## config.mk

```make
export PLATFORM = ihp-sg13g2
export DESIGN_NAME = stopwatch_ctrl_flat
export DESIGN_NICKNAME = d
export VERILOG_FILES = /design/src/rtl/stopwatch_ctrl_if.sv /design/src/rtl/stopwatch_ctrl.sv /design/src/flat_wrapper.sv
export SDC_FILE = /design/constraint.sdc
export NUM_CORES = 1
export LEC_CHECK = 0
export BUFFER_PORTS_ARGS = -buffer_cell sg13g2_buf_2
export CAP_MARGIN = 20
export CORE_UTILIZATION = 60
export CTS_CLUSTER_DIAMETER = 40
export DETAILED_ROUTE_END_ITERATION = 8
export GPL_TIMING_DRIVEN = 0
export PLACE_DENSITY = 0.91
export RECOVER_POWER = 25
export SLEW_MARGIN = 30
export SYNTH_ARGS = -nofsm -noshare
export SYNTH_HDL_FRONTEND = slang
export SYNTH_SLANG_ARGS = --single-unit
```

## constraint.sdc

```tcl
create_clock -name clk -period 1.65 [get_ports clk]
set_input_delay 0.165 -clock clk [delete_from_list [all_inputs] [get_ports clk]]
set_output_delay 0.165 -clock clk [all_outputs]
set_load 0.01 [all_outputs]
```

## src/rtl/stopwatch_ctrl_if.sv

```systemverilog
// Front-panel bundle: raw buttons toward the controller and counter controls back out.
interface stopwatch_ctrl_if;
   logic       btn_start;
   logic       btn_pause;
   logic       btn_clear;
   logic       start;
   logic       pause;
   logic       clr_n;
   logic [1:0] state;

   modport master (
      output btn_start, btn_pause, btn_clear,
      input  start, pause, clr_n, state
   );

   modport slave (
      input  btn_start, btn_pause, btn_clear,
      output start, pause, clr_n, state
   );
endinterface

```

## src/rtl/stopwatch_ctrl.sv

```systemverilog
// Stopwatch front panel: per-button sync/debounce/press-edge lanes feeding a
// 3-state start/pause FSM with a one-cycle counter clear strobe.
module stopwatch_btn #(
   parameter int unsigned DEBOUNCE_CYCLES = 500_000,
   parameter int unsigned SYNC_STAGES     = 2
) (
   input  logic clk,
   input  logic rst,
   input  logic raw,
   output logic press
);
   localparam logic [31:0] CNT_LAST = 32'(DEBOUNCE_CYCLES - 1);

   logic [SYNC_STAGES-1:0] sync_q;
   logic                   synced;
   logic [31:0]            cnt;
   logic                   db;
   logic                   db_d;

   assign synced = sync_q[SYNC_STAGES-1];

   always_ff @(posedge clk or negedge rst) begin
      if (!rst) sync_q <= '0;
      else      sync_q <= {sync_q[SYNC_STAGES-2:0], raw};
   end

   // Any return to the accepted level restarts the count, rejecting short glitches.
   always_ff @(posedge clk or negedge rst) begin
      if (!rst) begin
         cnt <= '0;
         db  <= 1'b0;
      end else if (synced == db) begin
         cnt <= '0;
      end else if (cnt == CNT_LAST) begin
         db  <= synced;
         cnt <= '0;
      end else begin
         cnt <= cnt + 32'd1;
      end
   end

   always_ff @(posedge clk or negedge rst) begin
      if (!rst) begin
         db_d  <= 1'b0;
         press <= 1'b0;
      end else begin
         db_d  <= db;
         press <= db & ~db_d;
      end
   end
endmodule

module stopwatch_ctrl #(
   parameter int unsigned DEBOUNCE_CYCLES = 500_000,
   parameter int unsigned SYNC_STAGES     = 2
) (
   input  logic            clk,
   input  logic            rst,
   stopwatch_ctrl_if.slave bus
);
   localparam int NUM_BTN = 3;
   localparam int B_START = 0;
   localparam int B_PAUSE = 1;
   localparam int B_CLEAR = 2;

   typedef enum logic [1:0] {
      S_IDLE   = 2'b00,
      S_RUN    = 2'b01,
      S_PAUSED = 2'b10
   } state_t;

   logic [NUM_BTN-1:0] btn_raw;
   logic [NUM_BTN-1:0] press;
   state_t             state_q, state_d;
   logic               start_q, pause_q, clr_n_q;
   logic               start_d, pause_d, clr_n_d;

   assign btn_raw = {bus.btn_clear, bus.btn_pause, bus.btn_start};

   stopwatch_btn #(
      .DEBOUNCE_CYCLES (DEBOUNCE_CYCLES),
      .SYNC_STAGES     (SYNC_STAGES)
   ) u_btn [NUM_BTN-1:0] (
      .clk   (clk),
      .rst   (rst),
      .raw   (btn_raw),
      .press (press)
   );

   always_ff @(posedge clk or negedge rst) begin
      if (!rst) begin
         state_q <= S_IDLE;
         start_q <= 1'b0;
         pause_q <= 1'b0;
         clr_n_q <= 1'b1;
      end else begin
         state_q <= state_d;
         start_q <= start_d;
         pause_q <= pause_d;
         clr_n_q <= clr_n_d;
      end
   end

   // Only the highest-priority press of a cycle is acted on; the rest are dropped.
   always_comb begin
      state_d = state_q;
      if (press[B_CLEAR]) begin
         state_d = S_IDLE;
      end else if (press[B_START]) begin
         case (state_q)
            S_IDLE:  state_d = S_RUN;
            S_RUN:   state_d = S_IDLE;
            default: state_d = state_q;
         endcase
      end else if (press[B_PAUSE]) begin
         case (state_q)
            S_RUN:    state_d = S_PAUSED;
            S_PAUSED: state_d = S_RUN;
            default:  state_d = state_q;
         endcase
      end
   end

   // Decoded from the next state so start/pause/clr_n land on the same edge as state.
   always_comb begin
      start_d = (state_d != S_IDLE);
      pause_d = (state_d == S_PAUSED);
      clr_n_d = ~press[B_CLEAR];
   end

   assign bus.start = start_q;
   assign bus.pause = pause_q;
   assign bus.clr_n = clr_n_q;
   assign bus.state = state_q;
endmodule
```

## src/flat_wrapper.sv

```systemverilog
// flat-port wrapper written by rule: the top's interface ports become plain ports
module stopwatch_ctrl_flat 
#(
   parameter int unsigned DEBOUNCE_CYCLES = 500_000,
   parameter int unsigned SYNC_STAGES     = 2
)
  (clk, rst, bus_btn_start, bus_btn_pause, bus_btn_clear, bus_start, bus_pause, bus_clr_n, bus_state);
  stopwatch_ctrl_if bus_i ();
  input  logic clk;
  input  logic rst;
  input wire logic [$bits(bus_i.btn_start)-1:0] bus_btn_start;
  input wire logic [$bits(bus_i.btn_pause)-1:0] bus_btn_pause;
  input wire logic [$bits(bus_i.btn_clear)-1:0] bus_btn_clear;
  output wire logic [$bits(bus_i.start)-1:0] bus_start;
  output wire logic [$bits(bus_i.pause)-1:0] bus_pause;
  output wire logic [$bits(bus_i.clr_n)-1:0] bus_clr_n;
  output wire logic [$bits(bus_i.state)-1:0] bus_state;
  assign bus_i.btn_start = bus_btn_start;
  assign bus_i.btn_pause = bus_btn_pause;
  assign bus_i.btn_clear = bus_btn_clear;
  assign bus_start = bus_i.start;
  assign bus_pause = bus_i.pause;
  assign bus_clr_n = bus_i.clr_n;
  assign bus_state = bus_i.state;
  stopwatch_ctrl #(.DEBOUNCE_CYCLES(DEBOUNCE_CYCLES), .SYNC_STAGES(SYNC_STAGES)) u_core (.clk(clk), .rst(rst), .bus(bus_i));
endmodule
```

==> results of run 1 <==
==> layout make-up <==
class / instances / area [um2]
timing repair buffer: 48 / 394
fill: 713 / 5110
inverter: 15 / 81.6
sequential: 116 / 5680
multi-input combinational: 430 / 4470
clock inverter: 12 / 65.3
buffer: 40 / 428
clock buffer: 49 / 856
==> layer usage <==
layer	part of all wire	vias to the layer above
Metal3	0.39	216
Metal2	0.54	2205
Metal5	0.0019	-
Metal4	0.059	3
Metal1	-	2351
==> logic make-up after synthesis <==
family,share of synthesized area
DFF,0.533
buffers and inverters,0.0478
and+or+nand+nor,0.273
AOI/OAI and AO/OA,0.0286
muxes,0.00851
xor gates and xnor gates,0.109
==> placed cells by master (no fill, tap or decap), drive strengths merged, types with 16 or more instances in the layout <==
master / count
a21oi: 16
buf: 134
dfrbpq: 116
inv: 27
nand2: 44
nand3: 41
nand4: 32
nor2: 102
nor4: 24
xnor2: 27
xor2: 53
==> worst paths after layout <==
kind | endpoint | cells past startpoint
max in group asynchronous | u_core.u_btn[2].db$_DFFE_PN0P_ | 5
min in group clk | u_core.u_btn[1].sync_q[1]$_DFF_PN0_ | 0
hold reg to reg | u_core.u_btn[1].sync_q[1]$_DFF_PN0_ | 0
hold / removal | u_core.u_btn[2].press$_DFF_PN0_ | 2
setup reg to reg | u_core.u_btn[1].cnt[30]$_DFF_PN0_ | 6
setup / recovery | u_core.u_btn[1].cnt[30]$_DFF_PN0_ | 6
==> where the power goes <==
part           internal [W]  switching, W
Combinational     0.0000398     0.0000804
Clock               0.00146      0.000890
Sequential          0.00382     0.0000137
Total               0.00532      0.000984
==> timing repair <==
item | in CTS | in global routing
hold endpoints to repair | 3 | 0
hold buffers | 3 | 0
gates resized for setup | 0 | 1
setup endpoints to repair | 0 | 10
setup buffers | 0 | 3
==> state kept, by name (all words and copies together), names as in the netlist <==
signal and count:
u_core.u_btn.db 3, u_core.bus.clr_n 1, u_core.u_btn.sync_q 6, u_core.bus.pause 1
u_core.u_btn.cnt 96, u_core.bus.state 2, u_core.bus.start 1, u_core.u_btn.press 3
u_core.u_btn.db_d 3
==> stage by stage <==
step	hold WS (ps)	instance area, um2	utilization	setup slack (ps)	power (W)
CTS	81.5	12000	0.700	49.5	0.00631
global route	72.5	12000	0.701	1.28	0.00649
detailed placement	186	11000	0.643	77.6	0.00399
floorplan	184	10700	-	435	0.00392
finish	86.5	12000	0.701	116	0.00630
global placement	186	10700	0.629	-118	0.00397
==> results by group, run 1 <==
GRT
  – Most Used Layer, Global Route: Metal2
  – Via count of the first global-routing pass: 4719
  – GR Util Metal3: 0.123
  – Remaining global-route overflow: 0
  – Metal4 routing resource usage after global routing: 0.00257
  – Global-route total usage across every layer: 0.0900
  – Number of antenna violations at the first check in global routing: 0
  – First-pass GRT wire length: 29900 um
  – Maximum number of pins on one net before global-route repair: 17
  – Metal2 global-route usage: 0.250

Logic synthesis
  – Yosys Warn Count: 1
  – Number of flip-flops and latches in the synthesized netlist: 116
  – Number of distinct library cells after synthesis: 30
  – Average instance area after synthesis: 17.7 um2
  – Mapped Nets: 606
  – Most repeated cell in the gate-level netlist after synthesis: sg13g2_dfrbpq_1
  – Summed instance area of the synthesized netlist: 0.0107 mm2
  – Leading cell types by count after synthesis: 116 x sg13g2_dfrbpq_1, 100 x sg13g2_nor2_1, 53 x sg13g2_xor2_1, 41 x sg13g2_nand2_1, 41 x sg13g2_nand3_1
  – Cell types with the largest area share after synthesis: sg13g2_dfrbpq_1 53%, sg13g2_xor2_1 7.2%, sg13g2_nor2_1 6.8%
  – Yosys top cell area share: 0.533
  – Commonest register cell after synthesis: sg13g2_dfrbpq_1
  – Cell accounting for the most synthesized area: sg13g2_dfrbpq_1
  – Post-synthesis sequential area ratio: 0.533
  – Post-Syn Instances: 601

Timing
  – FMAX: 0.652 GHz
  – Number of max-slew violations in the final report: 0
  – Ratio of final minimum period to clock period: 0.930
  – Final critical path time including I/O delays and setup: 1530 ps
  – Setup violation total in the final timing report: 0
  – Pin slew with the least headroom to its limit: 410 ps
  – Final hold violation count: 0
  – Max-fanout violation count: 1
  – RSZ-0062 raised after global routing: no
  – Setup TNS after final layout: 0 ps
  – Worst clock skew: 9.01 ps
  – Max_slew headroom: 0.837

Route
  – Wire length per cell: 25.5 um
  – Per-cell via count in the routed design: 6.73
  – First-pass detailed-route iteration total: 4
  – Metal4 wire length: 1070 um
  – Detailed-route DRC error count: 0
  – Detailed Route Iter0 Violations: 361
  – Length of routed Metal3 wiring: 7150 um
  – Via count: 4775
  – Metal2 wire length: 9850 um
  – Total Wirelength: 18100 um
  – Final ANT Viol Nets: 0

Clocking
  – Later-pin clock latency in the skew report: 430 ps
  – Buffers from clock root to sink, at most: 3
  – CTS H-Tree Depth: 5
  – Clock slew seen by the registers of the worst setup and hold paths: 40 ps
  – Num Clock Sinks: 116
  – TritonCTS clock tree: done
  – Master cell of the clock root buffer: sg13g2_buf_4
  – Clock buffers created by TritonCTS: 49

Floorplan
  – Die area: 0.0283 mm2
  – Row cnt: 34
  – Chip width: 168 um
  – Tap cells: 0
  – Effective utilization at floorplan: 0.624
  – Core region area: 0.0171 mm2
  – Boundary Pins: 10
  – Floorplan die height: 168 um

Placement
  – Port Buf Inserts: 9
  – Final HPWL DP: 12100 um
  – Number of cells in the design after placement: 643
  – Final Wtd Congestion: 0.458

Worst setup path
  – Worst reg2reg setup slack: 120 ps
  – Launch instance of the worst register-to-register path: u_core.u_btn[1].cnt[12]$_DFF_PN0_
  – Peak fanout along the critical path: 7
  – CP Launch Point: u_core.u_btn[1].cnt[12]$_DFF_PN0_
  – Crit path max-delay family: simple AND/OR/NAND/NOR gates
  – Count of buffer and inverter cells on the critical path: 1
  – Nature of the critical path endpoint: flop
  – Endpoint required time on the critical path: 1950 ps
  – Slowest stage delay, CP: 370 ps
  – Worst setup SP type: flop
  – Cell Chain, Critical Path: nand4_1 > buf_1 > nor4_2 > nand3_1 > nor3_1 > a21o_1
  – WP data arrival: 1840 ps
  – CP Class: reg -> reg
  – Worst-path cell with the longest stage delay: sg13g2_nor4_2

Run status
  – Run status: complete, but fails checks
  – Violations in the final reports: max-fanout violations

Power and ir drop
  – Power per standard cell area: 526 mW/mm2
  – LEAKAGE: 399 nW
  – Maximum resistive drop on vdd: 5640 uV

Layout
  – Fin nets: 705
  – Layout Cells excl Fill: 710
  – Proportion of layout cells with a drive suffix above 1: 0.128
  – Count of antenna diodes in the layout: 0
  – Syn-to-layout area delta: 12.3%

Job
  – Maxcap violations: 0

Hold path
  – Min-Delay Path Class: in -> async
(Power assumes the default switching activity.)
==> run 2: changes to the inputs <==
--- a/config.mk
+++ b/config.mk
@@ -7,6 +7,7 @@
 export LEC_CHECK = 0
 export BUFFER_PORTS_ARGS = -buffer_cell sg13g2_buf_2
 export CAP_MARGIN = 20
+export CORE_ASPECT_RATIO = 1.75
 export CORE_UTILIZATION = 60
 export CTS_CLUSTER_DIAMETER = 40
 export DETAILED_ROUTE_END_ITERATION = 8
==> run 2 against run 1 <==
Against the previous run:
- largest power group is now the clock network
- wire length grew 8.4%
- the run still ends with max-fanout violations unresolved
- cell area grew 5.4%
- setup slack gained 18 ps
- die area grew 1.3%
==> results by group, run 2 (same netlist as run 1, synthesis figures left out) <==
Hold path
  – Min-Delay Path Class: reg -> reg (was in -> async)
  – Startpoint of the most critical hold path: u_core.u_btn[1].sync_q[0]$_DFF_PN0_
  – Hold Crit Depth: 0
  – Worst Hold End: u_core.u_btn[1].sync_q[1]$_DFF_PN0_

Timing
  – RSZ-0062 raised after global routing: no (unchanged)
  – Pin slew with the least headroom to its limit: 388 ps (was 410 ps)
  – Max-fanout violation count: 1 (unchanged)
  – Final hold violation count: 0 (unchanged)
  – FMAX: 0.660 GHz (was 0.652 GHz)
  – Number of max-slew violations in the final report: 0 (unchanged)
  – Max_slew headroom: 0.845 (was 0.837)
  – Final critical path time including I/O delays and setup: 1520 ps (was 1530 ps)
  – Setup violation total in the final timing report: 0 (unchanged)
  – Ratio of final minimum period to clock period: 0.919 (was 0.930)
  – Worst clock skew: 9.63 ps (was 9.01 ps)
  – Setup TNS after final layout: 0 ps (unchanged)

Placement
  – Final Wtd Congestion: 0.451 (was 0.458)
  – Final HPWL DP: 12400 um (was 12100 um)
  – Port Buf Inserts: 9 (unchanged)

Route
  – Detailed-route DRC error count: 0 (unchanged)
  – Total Wirelength: 19600 um (was 18100 um)
  – Per-cell via count in the routed design: 7.01 (was 6.73)
  – First-pass detailed-route iteration total: 4 (unchanged)
  – Wire length per cell: 27.6 um (was 25.5 um)
  – Via count: 4978 (was 4775)
  – Final ANT Viol Nets: 0 (unchanged)
  – Detailed Route Iter0 Violations: 375 (was 361)

Layout
  – Biggest regs: u_core.u_btn.cnt x96, u_core.u_btn.sync_q x6 (unchanged)
  – Flip-flop count of the largest register after layout: 96 (unchanged)
  – Syn-to-layout area delta: 18.4% (was 12.3%)
  – Count of antenna diodes in the layout: 0 (unchanged)
  – Most common cell after layout, fill and taps aside: sg13g2_dfrbpq_1 (unchanged)
  – Fin nets: 705 (unchanged)
  – Proportion of layout cells with a drive suffix above 1: 0.128 (unchanged)
  – Register with the highest flop count: u_core.u_btn.cnt (unchanged)
  – Fillcell total: 649 (was 713)
  – Commonest cells after routing, fill and taps aside: 116 x sg13g2_dfrbpq_1, 100 x sg13g2_nor2_1, 56 x sg13g2_buf_1 (unchanged)

Worst setup path
  – Count of buffer and inverter cells on the critical path: 4 (was 1)
  – Register-to-Register Path Depth: 9 (was 6)
  – Worst-path cell with the longest stage delay: sg13g2_buf_1 (was sg13g2_nor4_2)
  – Cell Chain, Critical Path: buf_2 > buf_1 > nand4_1 > nor3_2 > buf_4 > buf_1 > nand3_1 > xor2_1 > nor2_1 (was nand4_1 > buf_1 > nor4_2 > nand3_1 > nor3_1 > a21o_1)
  – CP Class: reg -> reg (unchanged)
  – Worst setup SP type: flop (unchanged)
  – WP data arrival: 1750 ps (was 1840 ps)
  – Slowest stage delay, CP: 180 ps (was 370 ps)
  – Worst reg2reg setup slack: 130 ps (was 120 ps)
  – Peak fanout along the critical path: 8 (was 7)
  – Launch instance of the worst register-to-register path: u_core.u_btn[0].cnt[5]$_DFF_PN0_ (was u_core.u_btn[1].cnt[12]$_DFF_PN0_)
  – Worst r2r dst: u_core.u_btn[0].cnt[25]$_DFF_PN0_ (was u_core.u_btn[1].cnt[30]$_DFF_PN0_)
  – Nature of the critical path endpoint: flop (unchanged)
  – Most used cell, CP: sg13g2_buf_1
  – Endpoint required time on the critical path: 1880 ps (was 1950 ps)
  – Crit path max-delay family: simple AND/OR/NAND/NOR gates (unchanged)

GRT
  – Global-route total usage across every layer: 0.0970 (was 0.0900)
  – First-pass GRT wire length: 31700 um (was 29900 um)
  – Remaining global-route overflow: 0 (unchanged)
  – Maximum number of pins on one net before global-route repair: 17 (unchanged)
  – Via count of the first global-routing pass: 4766 (was 4719)
  – Number of antenna violations at the first check in global routing: 0 (unchanged)

Floorplan
  – Chip width: 136 um (was 168 um)
  – Effective utilization at floorplan: 0.611 (was 0.624)
  – Core region area: 0.0174 mm2 (was 0.0171 mm2)
  – Floorplan die height: 211 um (was 168 um)
  – Die area: 0.0287 mm2 (was 0.0283 mm2)
  – Tap cells: 0 (unchanged)
  – Row cnt: 46 (was 34)
  – Boundary Pins: 10 (unchanged)

Clocking
  – Gates resized, CTS repair: 0 (unchanged)
  – Clock buffers created by TritonCTS: 49 (unchanged)
  – Master cell of the clock root buffer: sg13g2_buf_8 (was sg13g2_buf_4)
  – Later-pin clock latency in the skew report: 360 ps (was 430 ps)
  – Buffers from clock root to sink, at most: 3 (unchanged)
  – Num Clock Sinks: 116 (unchanged)
  – Clock slew seen by the registers of the worst setup and hold paths: 20 ps (was 40 ps)
  – CTS H-Tree Depth: 5 (unchanged)
  – TritonCTS clock tree: done (unchanged)

Power and ir drop
  – Power per standard cell area: 632 mW/mm2 (was 526 mW/mm2)
  – Maximum resistive drop on vdd: 8440 uV (was 5640 uV)
  – Clock Power Share: 0.502 (was 0.373)
  – Share of power burned in registers: 0.482 (was 0.608)
  – Switching share of total power: 0.153 (was 0.156)
  – Combinational fraction of design power: 0.015 (was 0.019)
  – Total power of the final layout: 0.00798 W (was 0.00630 W)
  – Switching Power: 0.00122 W (was 0.000984 W)
  – Internal: 0.00676 W (was 0.00532 W)
  – LEAKAGE: 412 nW (was 399 nW)

Run status
  – Run status: complete, but fails checks (unchanged)
  – Violations in the final reports: max-fanout violations (unchanged)

Job
  – Maxcap violations: 0 (unchanged)
-- run 2: cell count changes in the layout (fill, tap and decap cells not counted) --
cell	change
sg13g2_buf_16	+16
sg13g2_buf_4	-33
sg13g2_buf_8	+17
-- run 2: timing repair --
action	CTS	global route
setup buffers	0	4
hold buffers	3	0
endpoints found under the hold margin	3	0
endpoints found under the setup margin	0	12
-- run 2: worst reg2reg max path, stage delays in order, from the launching register on --
cell and delay, ps:
sg13g2_dfrbpq_1 170, sg13g2_buf_2 70, sg13g2_buf_1 140, sg13g2_nand4_1 170, sg13g2_nor3_2 160, sg13g2_buf_4 140
sg13g2_buf_1 180, sg13g2_nand3_1 160, sg13g2_xor2_1 140, sg13g2_nor2_1 60
-- run 2: routing by layer --
layer	GRT usage	routed length [um]	up-vias
Metal1	-	-	2354
Metal2	0.281	11200	2319
Metal3	0.114	6550	301
Metal4	0.0105	1820	4
Metal5	0	20	-
-- run 2: layout make-up --
type                    count  area [um2]  share of cell area
clock buffers              49        1500               0.119
inverters                  15        81.6             0.00647
repair buffers             48         394              0.0312
flip-flops and latches    116        5680               0.450
multi-input cells         430        4470               0.354
plain buffers              40         428              0.0339
clock inverters            12        65.3             0.00517
-- run 2: worst max-delay path by stage --
stage | from | to | slack (ps) | cells past startpoint
CTS | u_core.u_btn[2].cnt[0]$_DFF_PN0_ | u_core.u_btn[2].cnt[31]$_DFF_PN0_ | 10 | 8
floorplan | u_core.u_btn[2].cnt[0]$_DFF_PN0_ | u_core.u_btn[2].cnt[31]$_DFF_PN0_ | 440 | 7
finish | u_core.u_btn[0].cnt[5]$_DFF_PN0_ | u_core.u_btn[0].cnt[25]$_DFF_PN0_ | 130 | 9
detailed placement | u_core.u_btn[2].cnt[0]$_DFF_PN0_ | u_core.u_btn[2].cnt[31]$_DFF_PN0_ | 80 | 8
global placement | rst | u_core.u_btn[1].cnt[25]$_DFF_PN0_ | -110 | 1
global route | u_core.u_btn[0].cnt[5]$_DFF_PN0_ | u_core.u_btn[0].cnt[25]$_DFF_PN0_ | 20 | 9
-- run 2: power by group through the flow --
stage               registers, W  clock network, W  logic [W]
finish                   0.00385           0.00401   0.000123
global route             0.00385           0.00417   0.000133
detailed placement       0.00387                 0   0.000115
global placement         0.00388                 0  0.0000913
CTS                      0.00385           0.00402   0.000122
floorplan                0.00387                 0  0.0000456
-- run 2: through the flow --
stage,cells,instance area [um2],setup WS (ps),util,hold WS (ps)
2_1_floorplan,601,10700,435,-,184
3_3_place_gp,610,10700,-108,0.616,185
3_5_place_dp,641,11000,81.1,0.629,184
4_1_cts,705,12600,10.8,0.722,190
5_1_grt,710,12600,20.6,0.724,201
6_report,710,12600,134,0.724,195
